===== src/rtl/via_sr_peer.sv =====
// Far-end serial peer for the via6522 shift register on CB1/CB2.
// Acts as a CB1 slave (VIA clocks) or as the CB1 master (VIA external-clock modes).
module via_sr_peer #(
    parameter int unsigned HALF_PERIOD = 4
) (
    input  logic       clk,
    input  logic       reset,
    input  logic       master,
    input  logic       start,
    input  logic       clear,
    input  logic [7:0] tx_data,
    input  logic       tx_load,
    output logic       tx_full,
    output logic       busy,
    output logic [7:0] rx_data,
    output logic       rx_valid,
    input  logic       cb1_in,
    output logic       cb1_out,
    input  logic       cb2_in,
    output logic       cb2_out
);

    localparam int unsigned CW = (HALF_PERIOD > 2) ? $clog2(HALF_PERIOD) : 1;
    localparam logic [CW-1:0] HP_LAST = CW'(HALF_PERIOD - 1);

    typedef enum logic [1:0] {IDLE, LOW, HIGH} state_t;

    state_t        state, state_nx;
    logic [CW-1:0] cnt, cnt_nx;
    logic          cb1_s1, cb1_s2, cb1_d, cb2_s1, cb2_s2;
    logic [7:0]    tx_sr, rx_sr, hold;
    logic [2:0]    bit_cnt;
    logic          mode_r;
    logic          idle, mode, rise, fall, s_rise, s_fall;
    logic          m_start, m_bit, shift, byte_done;

    assign idle      = (state == IDLE) && (bit_cnt == '0);
    // The master input is only honoured between bytes; mid-byte the latched mode holds.
    assign mode      = idle ? master : mode_r;
    assign rise      = cb1_s2 & ~cb1_d;
    assign fall      = ~cb1_s2 & cb1_d;
    assign s_rise    = rise & ~mode & ~clear;
    assign s_fall    = fall & ~mode & ~clear;
    assign shift     = s_rise | m_bit;
    assign byte_done = shift & (bit_cnt == 3'd7);
    assign busy      = ~idle;
    assign cb1_out   = (state != LOW);

    always_ff @(posedge clk or negedge reset) begin
        if (!reset) begin
            state <= IDLE;
            cnt   <= '0;
        end else begin
            state <= state_nx;
            cnt   <= cnt_nx;
        end
    end

    always_comb begin
        state_nx = state;
        cnt_nx   = cnt;
        m_start  = 1'b0;
        m_bit    = 1'b0;
        case (state)
            IDLE: begin
                if (start && master && bit_cnt == '0) begin
                    state_nx = LOW;
                    cnt_nx   = HP_LAST;
                    m_start  = 1'b1;
                end
            end
            LOW: begin
                if (cnt == '0) begin
                    state_nx = HIGH;
                    cnt_nx   = HP_LAST;
                end else begin
                    cnt_nx = cnt - CW'(1);
                end
            end
            HIGH: begin
                if (cnt == '0) begin
                    m_bit    = 1'b1;
                    cnt_nx   = HP_LAST;
                    state_nx = (bit_cnt == 3'd7) ? IDLE : LOW;
                end else begin
                    cnt_nx = cnt - CW'(1);
                end
            end
            default: state_nx = IDLE;
        endcase
        if (clear) begin
            state_nx = IDLE;
            m_start  = 1'b0;
            m_bit    = 1'b0;
        end
    end

    always_ff @(posedge clk or negedge reset) begin
        if (!reset) begin
            cb1_s1   <= 1'b1;
            cb1_s2   <= 1'b1;
            cb1_d    <= 1'b1;
            cb2_s1   <= 1'b1;
            cb2_s2   <= 1'b1;
            cb2_out  <= 1'b1;
            tx_sr    <= '1;
            rx_sr    <= '0;
            hold     <= '0;
            tx_full  <= 1'b0;
            rx_data  <= '0;
            rx_valid <= 1'b0;
            bit_cnt  <= '0;
            mode_r   <= 1'b0;
        end else begin
            cb1_s1   <= cb1_in;
            cb1_s2   <= cb1_s1;
            cb1_d    <= cb1_s2;
            cb2_s1   <= cb2_in;
            cb2_s2   <= cb2_s1;
            mode_r   <= mode;
            rx_valid <= 1'b0;

            if (clear)
                bit_cnt <= '0;
            else if (shift)
                bit_cnt <= bit_cnt + 3'd1;

            if (shift) begin
                rx_sr <= {rx_sr[6:0], cb2_s2};
                tx_sr <= {tx_sr[6:0], 1'b1};
            end

            if (byte_done) begin
                rx_data  <= {rx_sr[6:0], cb2_s2};
                rx_valid <= 1'b1;
                tx_sr    <= tx_full ? hold : '1;
                tx_full  <= 1'b0;
            end

            // Entering LOW after a master bit presents the post-shift MSB, i.e. tx_sr[6].
            if (s_fall || m_start)
                cb2_out <= tx_sr[7];
            else if (m_bit && bit_cnt != 3'd7)
                cb2_out <= tx_sr[6];

            // A load coinciding with byte end lands in tx_sr, after the reload above.
            if (tx_load) begin
                if (idle || byte_done) begin
                    tx_sr <= tx_data;
                    if (idle)
                        cb2_out <= tx_data[7];
                end else begin
                    hold    <= tx_data;
                    tx_full <= 1'b1;
                end
            end
        end
    end

endmodule


===== config.mk =====
export PLATFORM = asap7
export DESIGN_NAME = via_sr_peer
export DESIGN_NICKNAME = d
export VERILOG_FILES = /design/src/rtl/via_sr_peer.sv
export SDC_FILE = /design/constraint.sdc
export NUM_CORES = 1
export LEC_CHECK = 0
export ABC_CLOCK_PERIOD_IN_PS = 441
export BUFFER_PORTS_ARGS = -buffer_cell BUFx4_ASAP7_75t_R
export CAP_MARGIN = 20
export CORE_UTILIZATION = 45
export CORNER = TC
export DETAILED_ROUTE_END_ITERATION = 8
export PLACE_DENSITY = 0.66
export REMOVE_ABC_BUFFERS = 1
export SLEW_MARGIN = 20
export SYNTH_ARGS = -nofsm -noshare
export SYNTH_HDL_FRONTEND = slang
export SYNTH_SLANG_ARGS = --single-unit

===== constraint.sdc =====
# times in ps, capacitances in fF
create_clock -name clk -period 441 [get_ports clk]
set_clock_uncertainty 20 [all_clocks]
set_input_delay 44.1 -clock clk [delete_from_list [all_inputs] [get_ports clk]]
set_output_delay 44.1 -clock clk [all_outputs]
set_load 1 [all_outputs]

# == After elaboration in Yosys (flattened, before gate mapping) ==
# Cells that the tools add are included.
# word_totals
regBits,47
inputBits,16
# classes
n_addsub,2
eq_ne,9
mux,32
bitwise,14
reduce_logical,15
# op_table
op,n
$mux W8,5
$mux W1,17
$mux W2,6
$ne A3 B3 Y1 const B,3
$and A1 B1 Y1,7
$mux W3,2
$not A1 Y1,6
$pmux W2 S3,1
$logic_and A1 B1 Y1,4
$logic_not A2 Y1,2
$ne A2 B1 Y1 const B,2
$pmux W2 S2,1
$reduce_and A2 Y1,2
$reduce_bool A2 Y1,2
$add A3 B1 Y3 const B,1
$eq A3 B3 Y1 const B,1
$logic_not A3 Y1,1
$ne A3 B2 Y1 const B,1
$reduce_and A3 Y1,1
$eq A2 B1 Y1 const B,1
$eq A2 B2 Y1 const B,1
$logic_or A1 B1 Y1,2
$reduce_or A2 Y1,1
$sub A2 B1 Y2 const B,1
$or A1 B1 Y1,1

# == Depth between registers and ports, before layout ==
# Gate-level depths: netlist of the first run.
# logic_depth
ltp_word,11
ltp_mapped,8
ltp_nobuf,7

# == Worst setup path after synthesis of the first run ==
# OpenSTA, ideal clock, no wires.
# synth_path
kind,reg2reg
from,register cnt[0]
to,register tx_sr[7]
setup_time_ps,28.2
arrival_ps,272.4
t_required_ps,392.8
slack_ps,120.4
path_stages_with_launch,7
path_buffers,1
synth_period_minus_slack_ps,320.6
path_cell_list,DFFASRHQNx1 > NAND2x2 > OR4x2 > OA31x2 > BUFx2 > OR3x1 > AOI22x1
# synth_between
elab_chain_len,9
elab_cells_between_ends,11
cone_classes,mux (7); bitwise (2); reduce/logical (2)
# synth_rtl
item,line,rtl
from (decl),29,"logic [CW-1:0] cnt, cnt_nx;"
from (signal assigned),55,cnt <= cnt_nx;
$logic_not A2 Y1 *,81,if (cnt == '0) begin
$mux W1 *,81,
$mux W1 *,64,case (state)
$mux W1 *,91,if (clear) begin
$or A1 B1 Y1 *,44,assign shift = s_rise | m_bit;
$mux W8 / $and A1 B1 Y1 (equally long branches),"128, 45",
$mux W8 / $logic_or A1 B1 Y1 (equally long branches),"133, 148",
$mux W8,148,if (idle || byte_done) begin
$mux W8 *,147,if (tx_load) begin
to (signal assigned),130,"tx_sr <= {tx_sr[6:0], 1'b1};"
to (signal assigned),136,tx_sr <= tx_full ? hold : '1;
to (signal assigned),149,tx_sr <= tx_data;
to (decl),31,"logic [7:0] tx_sr, rx_sr, hold;"
# Every way passes the cells marked *; elsewhere a longest branch is shown, timed or not.
# A chain may end at the register's enable or synchronous reset.

# == Worst setup path in the final report of the first run ==
# layout_path
from,register state[0]
to,register hold[6]
# layout_between
elab_chain_len,11
elab_cells_between_ends,14
cone_classes,eq/ne (1); mux (3); bitwise (6); reduce/logical (4)
# layout_rtl
item,line,rtl
from (decl),28,"state_t state, state_nx;"
from (signal assigned),54,state <= state_nx;
$logic_not A2 Y1,37,assign idle = (state == IDLE) && (bit_cnt == '0);
$logic_and A1 B1 Y1,37,
$mux W1,39,assign mode = idle ? master : mode_r;
$not A1 Y1,42,assign s_rise = rise & ~mode & ~clear;
$and A1 B1 Y1 (2 in series),42,
$or A1 B1 Y1,44,
$and A1 B1 Y1,45,assign byte_done = shift & (bit_cnt == 3'd7);
$logic_or A1 B1 Y1 *,148,
$not A1 Y1 (no source line) *,n/a,
$reduce_and A2 Y1 (no source line) *,n/a,
to (signal assigned),153,hold <= tx_data;
to (decl),31,
# Marked as above.

==> run summary, run 1 <==
PwrDens = 8666 nW/um^2
Worst setup path category = reg2reg
Final min period = 361.4 ps
Vias in the first global route = 2075
Setup crit start kind = register
Layout Cells excl Fill = 368
Worst Reg2Reg Path Length in Cells = 6
Reg-to-reg slack, setup = 80 ps
Antenna Cells = 0
Switching part of the total = 0.3270
CP max FO = 17
Gpl congestion = 0.5281
Count leader, synth = DFFASRHQNx1
Reg-to-reg endpoint = hold[6]$_DFFE_PN0P_
Pre-CTS setup slack = 87.47 ps
Core ar. = 71.86 um^2
Die area = 113.4 um^2
P&R area growth vs syn = 23.33%
Netlist cell types = 33
Worst EP required = 461 ps
Slowest-stage cell, CP = DFFASRHQNx1
Util after Layout = 0.5780
Pwr Total = 0.3600 mW
Die height = 10.65 um
Internal = 0.2422 mW
CP bufs+invs = 1
Row count = 31
Gr usage total = 0.06522
Worst Tran Pin Value = 149.8 ps
Combinational fraction of design power = 0.299
Pleak = 27.71 nW
Fmax = 2.767 GHz
Latest clock arrival within the worst-skew pair = 57 ps
Final number of max-transition violations = 0
Die width = 10.65 um
Critical Path AT = 381 ps
Remaining DRCs = 0
Wire per inst = 1.489 um
Fill cell count = 424
DP Cell Count = 340
Synthesized flop and latch total = 47
Final setup fails = 0
# IOs = 29
Final HPWL DP = 371 um
Syn avg cell area = 0.1589 um^2
Largest cells by area after synthesis = DFFASRHQNx1, AO21x1, AOI21x1, OAI21x1, INVx1
Top cell type by total area after synthesis = DFFASRHQNx1
CTS tree = done
Crit. End Element = register
Worst stage delay on the critical path = 86 ps
CTS sink cnt = 47
Critical path cell sequence = INVx1 > OR4x2 > AO21x2 > AND3x1 > NOR2x1 > AO21x2
Worst path depth = 6
DR vias/cell = 5.951
Layout cell share with drive strength beyond 1 = 0.3072
Largest net degree at the start of global routing = 42
Hold Crit Class = in2reg
DRT iter0 DRCs = 41
Synth top area share = 0.5290
Crit Reg-Reg Startpoint = state[0]$_DFFE_PN0P_
Async set or reset register ratio after synthesis = 1.000
Hold Path Depth = 3
Synth Instances = 212
Detail Route Antenna Nets = 0
Clk pwr share = 0.194
PortBufs = 28
Hold path start = tx_data[0]
Top_reg_cell synth = DFFASRHQNx1
Max clock buf depth = 2
Nets = 321
Sequential share of the synthesized area = 0.5290
Cell family with most CP delay = simple AND/OR/NAND/NOR gates
Psw = 0.1177 mW
VDD IR max = 2.084 mV
Hold Path End = tx_sr[0]$_DFF_PN1_
Setup TNS Final = 0 ps
Max-cap viol count = 0
Status = finished clean
Initial core utilization = 0.4687
Final hold violation count = 0
RSZ-0062 raised after global routing = false
Clock transition time at the flip-flop clock pins of the worst setup and hold paths = 43 ps
Yosys warning count = 1
Part of the cycle the worst path needs = 0.8196
Flop pwr share = 0.507
DRT Pass-1 Iters = 3
Grt ovf = 0
Total CTS buffers = 5
WL final = 548 um
Post-synth top cells = DFFASRHQNx1, INVx1, AO21x1, AOI21x1, NOR2x1
Final worst slack = 79.55 ps
Root Buffer = BUFx2
First-pass GRT wire length = 946 um
Via Count = 2190
Crit-path most repeated cell = AO21x2
Max H-tree Level = 2
Synthesized cell area = 33.68 um^2
Max_slew headroom = 0.5320
==> cells in the final DEF (no fill, tap or decap), types with 7 or more instances in the layout <==
cell type     n
BUFx2        25
NAND2x1      11
DFFASRHQNx1  47
NOR2x1       12
AO21x1       21
AND2x2        8
AOI21x1      13
TIEHIx1      47
OR3x1         7
OAI21x1      10
INVx1        25
AND3x1        8
BUFx4        28
OA21x2       10
==> state kept, by name (all words and copies together), names as in the netlist <==
signal,cells
hold,8
rx_data,8
tx_sr,8
rx_sr,7
bit_cnt,3
cnt,2
state,2
cb1_d,1
cb1_s1,1
cb1_s2,1
cb2_out,1
cb2_s1,1
cb2_s2,1
mode_r,1
rx_valid,1
tx_full,1
==> power by group through the flow <==
stage               Sequential, mW  Combinational [mW]  Clock, mW
global placement             0.187               0.104          0
floorplan                    0.183              0.0861          0
global route                 0.185               0.114     0.0738
detailed placement           0.187               0.105          0
finish                       0.182               0.108     0.0699
CTS                          0.183               0.108     0.0709
==> metrics by stage <==
stage	hold slack, ps	cell area [um^2]
floorplan	-2.568	34.60
global placement	26.81	39.26
detailed placement	27.42	39.26
CTS	1.021	41.47
global route	1.713	41.54
finish	5.171	41.54
==> cell type report <==
class / count / area, um^2 / share of cell area
Clock inverter: 1 / 0.07290 / 0.001755
Inverter: 26 / 1.181 / 0.02843
Multi-Input combinational cell: 130 / 13.54 / 0.3261
Tap cell: 62 / 1.808 / 0.04352
Sequential cell: 47 / 17.82 / 0.4289
Timing Repair Buffer: 48 / 4.316 / 0.1039
Clock buffer: 7 / 0.7436 / 0.01790
Tie cell: 47 / 2.056 / 0.04949
==> worst reg2reg max path: cells and delay by family (launching register included) <==
| kind | cells | stage delay, ps |
|---|---|---|
| AO/OA/AOI/OAI | 2 | 60 |
| buffers and inverters | 1 | 27 |
| flip-flops | 1 | 86 |
| AND/OR/NAND/NOR | 3 | 151 |
==> cell families (layout without fill, tap and decap cells) <==
| group | count (synthesis) | count (layout) | share of synthesized area |
|---|---|---|---|
| XOR/XNOR | 3 | 3 | 0.01429 |
| buffers and inverters | 34 | 82 | 0.06753 |
| AO/OA/AOI/OAI | 71 | 71 | 0.2273 |
| AND/OR/NAND/NOR | 56 | 56 | 0.1606 |
| other | 1 | 47 | 0.001299 |
| flip-flops | 47 | 47 | 0.5290 |
==> worst max-delay path by stage <==
stage | start | endpoint | slack (ps)
after floorplan | cnt[0]$_DFFE_PN0P_ | tx_sr[2]$_DFF_PN1_ | 107
after global placement | state[0]$_DFFE_PN0P_ | tx_sr[2]$_DFF_PN1_ | 90
after detailed placement | state[0]$_DFFE_PN0P_ | tx_sr[3]$_DFF_PN1_ | 87
after CTS | state[0]$_DFFE_PN0P_ | hold[6]$_DFFE_PN0P_ | 83
after global routing | state[0]$_DFFE_PN0P_ | hold[6]$_DFFE_PN0P_ | 67
final | state[0]$_DFFE_PN0P_ | hold[6]$_DFFE_PN0P_ | 80
==> per-layer routing <==
metal	GRT usage	routed length (um)
M7	0	0
M6	0	0
M5	0.02101	21
M4	0.02236	40
M3	0.1311	267
M2	0.1447	218
==> what timing repair did <==
| action | in CTS | in global routing |
|---|---|---|
| hold buffers | 19 | 1 |
| setup buffers | 0 | 0 |
| resized for setup | 0 | 0 |
| setup endpoints to repair | 0 | 0 |
| hold endpoints to repair | 56 | 1 |
No activity file was read; power rests on OpenSTA's default activity.
==> run 2: changes to the inputs <==
--- a/config.mk
+++ b/config.mk
@@ -5,7 +5,7 @@
 export SDC_FILE = /design/constraint.sdc
 export NUM_CORES = 1
 export LEC_CHECK = 0
-export ABC_CLOCK_PERIOD_IN_PS = 441
+export ABC_CLOCK_PERIOD_IN_PS = 340
 export BUFFER_PORTS_ARGS = -buffer_cell BUFx4_ASAP7_75t_R
 export CAP_MARGIN = 20
 export CORE_UTILIZATION = 45
==> constraint.sdc (replaced) <==
# times in ps, capacitances in fF
create_clock -name clk -period 340 [get_ports clk]
set_clock_uncertainty 20 [all_clocks]
set_input_delay 34 -clock clk [delete_from_list [all_inputs] [get_ports clk]]
set_output_delay 34 -clock clk [all_outputs]
set_load 1 [all_outputs]
==> run 2 against run 1 <==
  * Global-route usage grew 0.35 points
  * Combinational power grew 40%
  * Core utilization grew 2.7 points
  * Cell count grew 6.3%
  * Sequential power grew 29%
  * Via count grew 4.8%
  * Register-to-register slack lost 68 ps
  * Non-clock buffer count grew 23
  * Clock-buffer cell count is the same
  * Wire length grew 6.6%
  * Maximum frequency grew 10%
  * Largest power group unchanged
==> run summary, run 2 (synthesis results as in run 1) <==
Status = finished clean
Combinational fraction of design power = 0.314
Worst Reg2Reg Path Length in Cells = 6
Initial core utilization = 0.4687
Nets = 344
Clk pwr share = 0.202
Part of the cycle the worst path needs = 0.9648
Switching part of the total = 0.3278
Final setup fails = 0
Largest net degree at the start of global routing = 34
Die area = 113.4 um^2
Slowest-stage cell, CP = DFFASRHQNx1
Total CTS buffers = 5
Hold Crit Class = in2reg
Worst EP required = 364 ps
Die width = 10.65 um
Util after Layout = 0.6054
DR vias/cell = 5.870
Worst stage delay on the critical path = 87 ps
Most frequent cells in the layout = DFFASRHQNx1, TIEHIx1, BUFx2
DRT Pass-1 Iters = 4
Biggest regs = hold: 8 flops, rx_data: 8 flops, tx_sr: 8 flops
Final number of max-transition violations = 0
Setup Fix Bufs, Post-CTS = 0
CTS sink cnt = 47
Fin Hold WS = 4.907 ps
Vias in the first global route = 2148
PwrDens = 11090 nW/um^2
Latest clock arrival within the worst-skew pair = 58 ps
Clock transition time at the flip-flop clock pins of the worst setup and hold paths = 43 ps
Via Count = 2295
Hold_buf cts = 32
Remaining DRCs = 0
Hold Path Depth = 3
Grt ovf = 0
Worst setup path category = reg2reg
Critical path cell sequence = AND5x2 > NOR2x1 > OA31x2 > BUFx3 > XOR2x2 > AND2x2
Antenna Cells = 0
Max clock buf depth = 2
Psw = 0.1581 mW
Critical Path AT = 352 ps
VDD IR max = 2.917 mV
Setup crit start kind = register
DRT iter0 DRCs = 67
Final hold violation count = 0
PortBufs = 28
Crit Reg-Reg Startpoint = bit_cnt[2]$_DFFE_PN0P_
Final min period = 328.0 ps
Max_slew headroom = 0.5419
CTS resizes = 0
Internal = 0.3242 mW
CP max FO = 11
CTS tree = done
Pleak = 30.85 nW
Max-cap viol count = 0
First-pass GRT wire length = 1.009 mm
Hold path start = master
Core ar. = 71.86 um^2
Setup TNS Final = 0 ps
Fmax = 3.049 GHz
RSZ-0062 raised after global routing = false
Crit. End Element = register
Final HPWL DP = 399.5 um
Detail Route Antenna Nets = 0
Root Buffer = BUFx2
Max H-tree Level = 2
Gr usage total = 0.06874
Worst Tran Pin Value = 146.6 ps
Wire per inst = 1.494 um
WL final = 584 um
Layout cell share with drive strength beyond 1 = 0.3556
Gpl congestion = 0.5397
Flop pwr share = 0.485
Crit path launch = bit_cnt[2]$_DFFE_PN0P_
Die height = 10.65 um
P&R area growth vs syn = 29.18%
Row count = 31
# IOs = 29
run 2: cell types whose count changed in the layout (fill, tap and decap cells not counted):
cell,previous run,this run
BUFx8,1,0
INVx3,1,0
BUFx3,0,10
BUFx2,25,37
INVx6,0,1
BUFx10,1,2
BUFx6f,0,1
run 2: metal layers:
| metal | wire length [um] | vias to the layer above | GRT usage |
|---|---|---|---|
| M5 | 19 | 0 | 0.02063 |
| M4 | 41 | 21 | 0.02200 |
| M3 | 295 | 98 | 0.1372 |
| M7 | 0 | - | 0 |
| M1 | - | 899 | - |
| M2 | 226 | 1277 | 0.1565 |
| M6 | 0 | 0 | 0 |
run 2: path summary, 6_finish.rpt:
path / end / slack [ps]
min: cnt[0]$_DFFE_PN0P_ / 5
max in group asynchronous: mode_r$_DFF_PN0_ / 191
max reg2reg: bit_cnt[0]$_DFFE_PN0P_ / 12
min reg2reg: cb2_s2$_DFF_PN1_ / 25
min in group asynchronous: cb2_s1$_DFF_PN1_ / 6
max: bit_cnt[0]$_DFFE_PN0P_ / 12
run 2: final cells by class:
type	instances	area, um^2
Clock buffer	7	0.7727
Clock inverter	1	0.1166
Fill cell	407	28.36
Inverter	26	1.181
Multi-Input combinational cell	130	13.54
Sequential cell	47	17.82
Tap cell	62	1.808
Tie cell	47	2.056
Timing Repair Buffer	71	6.211
run 2: worst max-delay path: cells and delay by family (launching register included):
family | cells | cell delay [ps]
AND/OR/NAND/NOR | 3 | 97
flip-flops | 1 | 87
XOR/XNOR | 1 | 37
AO/OA/AOI/OAI | 1 | 37
buffers and inverters | 1 | 33
run 2: metrics by stage:
step	area, um^2	power (mW)	std cells	setup WS, ps
5_1_grt	43.51	0.5000	391	8.645
2_1_floorplan	34.60	0.3496	250	5.942
3_3_place_gp	40.28	0.3821	351	25.44
6_report	43.51	0.4823	391	11.97
4_1_cts	43.51	0.4847	391	16.03
3_5_place_dp	40.28	0.3839	351	24.00
run 2: power groups by stage:
stage               sequential [mW]  combinational [mW]  clock [mW]
floorplan                     0.238               0.112           0
global placement              0.239               0.143           0
detailed placement            0.239               0.144           0
CTS                           0.234               0.152      0.0988
global route                  0.237               0.160       0.103
finish                        0.234               0.151      0.0973
==> run 3: changes to the inputs <==
--- a/config.mk
+++ b/config.mk
@@ -12,6 +12,7 @@
 export CORNER = TC
 export DETAILED_ROUTE_END_ITERATION = 8
 export PLACE_DENSITY = 0.66
+export RECOVER_POWER = 25
 export REMOVE_ABC_BUFFERS = 1
 export SLEW_MARGIN = 20
 export SYNTH_ARGS = -nofsm -noshare
==> run 3 against run 2 <==
  * Setup slack did not move
  * Maximum frequency did not move
  * Sequential share of layout area barely moved
  * Clock-buffer cell count did not move
  * Total power barely moved
  * Critical endpoint unchanged
  * Register-to-register slack barely moved
  * Hold slack did not move
  * Wire length did not move
==> run summary, run 3 (synthesis results as in run 1) <==
Wire per inst = 1.494 um
Max-cap viol count = 0
DR vias/cell = 5.870
Pwr Total = 0.4822 mW
Clock transition time at the flip-flop clock pins of the worst setup and hold paths = 43 ps
Max clock buf depth = 2
DRT Pass-1 Iters = 4
Status = finished clean
Final min period = 328.0 ps
Worst EP required = 364 ps
Initial core utilization = 0.4687
Worst path depth = 6
Cell family with most CP delay = simple AND/OR/NAND/NOR gates
Core ar. = 71.86 um^2
Antenna Cells = 0
CP Capture Point = bit_cnt[0]$_DFFE_PN0P_
Crit path launch = bit_cnt[2]$_DFFE_PN0P_
Die area = 113.4 um^2
Hold_buf cts = 32
Row count = 31
Detail Route Antenna Nets = 0
Via Count = 2295
Max_slew headroom = 0.5409
Final setup fails = 0
Total CTS buffers = 5
Routed wl M3 = 295 um
Fmax = 3.049 GHz
Dpl cell area = 40.28 um^2
Latest clock arrival within the worst-skew pair = 58 ps
Vias in the first global route = 2148
Critical path cell sequence = AND5x2 > NOR2x1 > OA31x2 > BUFx3 > XOR2x2 > AND2x2
Gpl congestion = 0.5397
Die height = 10.65 um
Grt ovf = 0
Pleak = 30.80 nW
Layout cell share with drive strength beyond 1 = 0.3556
Final HPWL DP = 399.5 um
Largest net degree at the start of global routing = 34
M4 WL = 41 um
Final hold violation count = 0
Setup Fix Bufs, Post-CTS = 0
# IOs = 29
DRT iter0 DRCs = 67
Remaining DRCs = 0
Nets = 344
Final number of max-transition violations = 0
Crit. End Element = register
Fin Hold WS = 4.907 ps
Worst setup path category = reg2reg
PortBufs = 28
Part of the cycle the worst path needs = 0.9648
CTS resizes = 0
Reg-to-reg slack, setup = 12 ps
Worst Tran Pin Value = 146.9 ps
PwrDens = 11090 nW/um^2
CP bufs+invs = 1
P&R area growth vs syn = 29.09%
Root Buffer = BUFx2
Crit Reg-Reg Startpoint = bit_cnt[2]$_DFFE_PN0P_
CP max FO = 11
Final instance area = 43.48 um^2
Setup crit start kind = register
Slowest-stage cell, CP = DFFASRHQNx1
Most frequent cells in the layout = DFFASRHQNx1, TIEHIx1, BUFx2
RSZ-0062 raised after global routing = false
Wire length on M2 = 226 um
CTS sink cnt = 47
Biggest regs = hold: 8 flops, rx_data: 8 flops, tx_sr: 8 flops
CTS tree = done
WL final = 584 um
Layout Cells excl Fill = 391
Reg-to-reg endpoint = bit_cnt[0]$_DFFE_PN0P_
Critical Path AT = 352 ps
DP Cell Count = 351
Max H-tree Level = 2
Worst Reg2Reg Path Length in Cells = 6
Die width = 10.65 um
Gr usage total = 0.06874
Worst stage delay on the critical path = 87 ps
Setup TNS Final = 0 ps
Hold Crit Class = in2reg
VDD IR max = 2.917 mV
First-pass GRT wire length = 1.009 mm
[run 3: changes by cell type in the layout (fill, tap and decap cells not counted)]
cell	before	now
BUFx2	37	38
BUFx4	28	27
[run 3: layer usage]
| metal | part of all wire | global-route usage |
|---|---|---|
| M7 | 0 | 0 |
| M6 | 0 | 0 |
| M5 | 0.033 | 0.02063 |
| M4 | 0.070 | 0.02200 |
| M3 | 0.51 | 0.1372 |
| M2 | 0.39 | 0.1565 |
[run 3: worst min-delay path, stage by stage]
cell and delay (ps):
BUFx4 22, AND3x4 27, AO21x1 20
[run 3: cell type report]
| class | instances | area (um^2) |
|---|---|---|
| clock inverters | 1 | 0.1166 |
| fillers | 407 | 28.39 |
| clock buffers | 7 | 0.7727 |
| well taps | 62 | 1.808 |
| flip-flops and latches | 47 | 17.82 |
| tie cells | 47 | 2.056 |
| inverters | 26 | 1.181 |
| multi-input cells | 130 | 13.54 |
| repair buffers | 71 | 6.182 |
[run 3: how the worst min path moves through the flow]
stage,start,endpoint,slack (ps),depth (start not counted)
finish,master,cnt[0]$_DFFE_PN0P_,5,3
global route,master,cnt[0]$_DFFE_PN0P_,2,3
CTS,master,cnt[0]$_DFFE_PN0P_,3,3
detailed placement,cb2_in,cb2_s1$_DFF_PN1_,27,1
global placement,cb2_in,cb2_s1$_DFF_PN1_,27,1
floorplan,reset,cb1_d$_DFF_PN1_,-13,0
[run 3: through the flow]
stage / util / setup WS (ps)
2_1_floorplan: - / 5.942
3_3_place_gp: 0.5606 / 25.44
3_5_place_dp: 0.5606 / 24.00
4_1_cts: 0.6054 / 16.03
5_1_grt: 0.6050 / 8.645
6_report: 0.6050 / 11.97
[run 3: power by group]
group	internal, mW	switching, mW
clock	0.0418	0.0555
combinational	0.0829	0.0681
sequential	0.199	0.0345
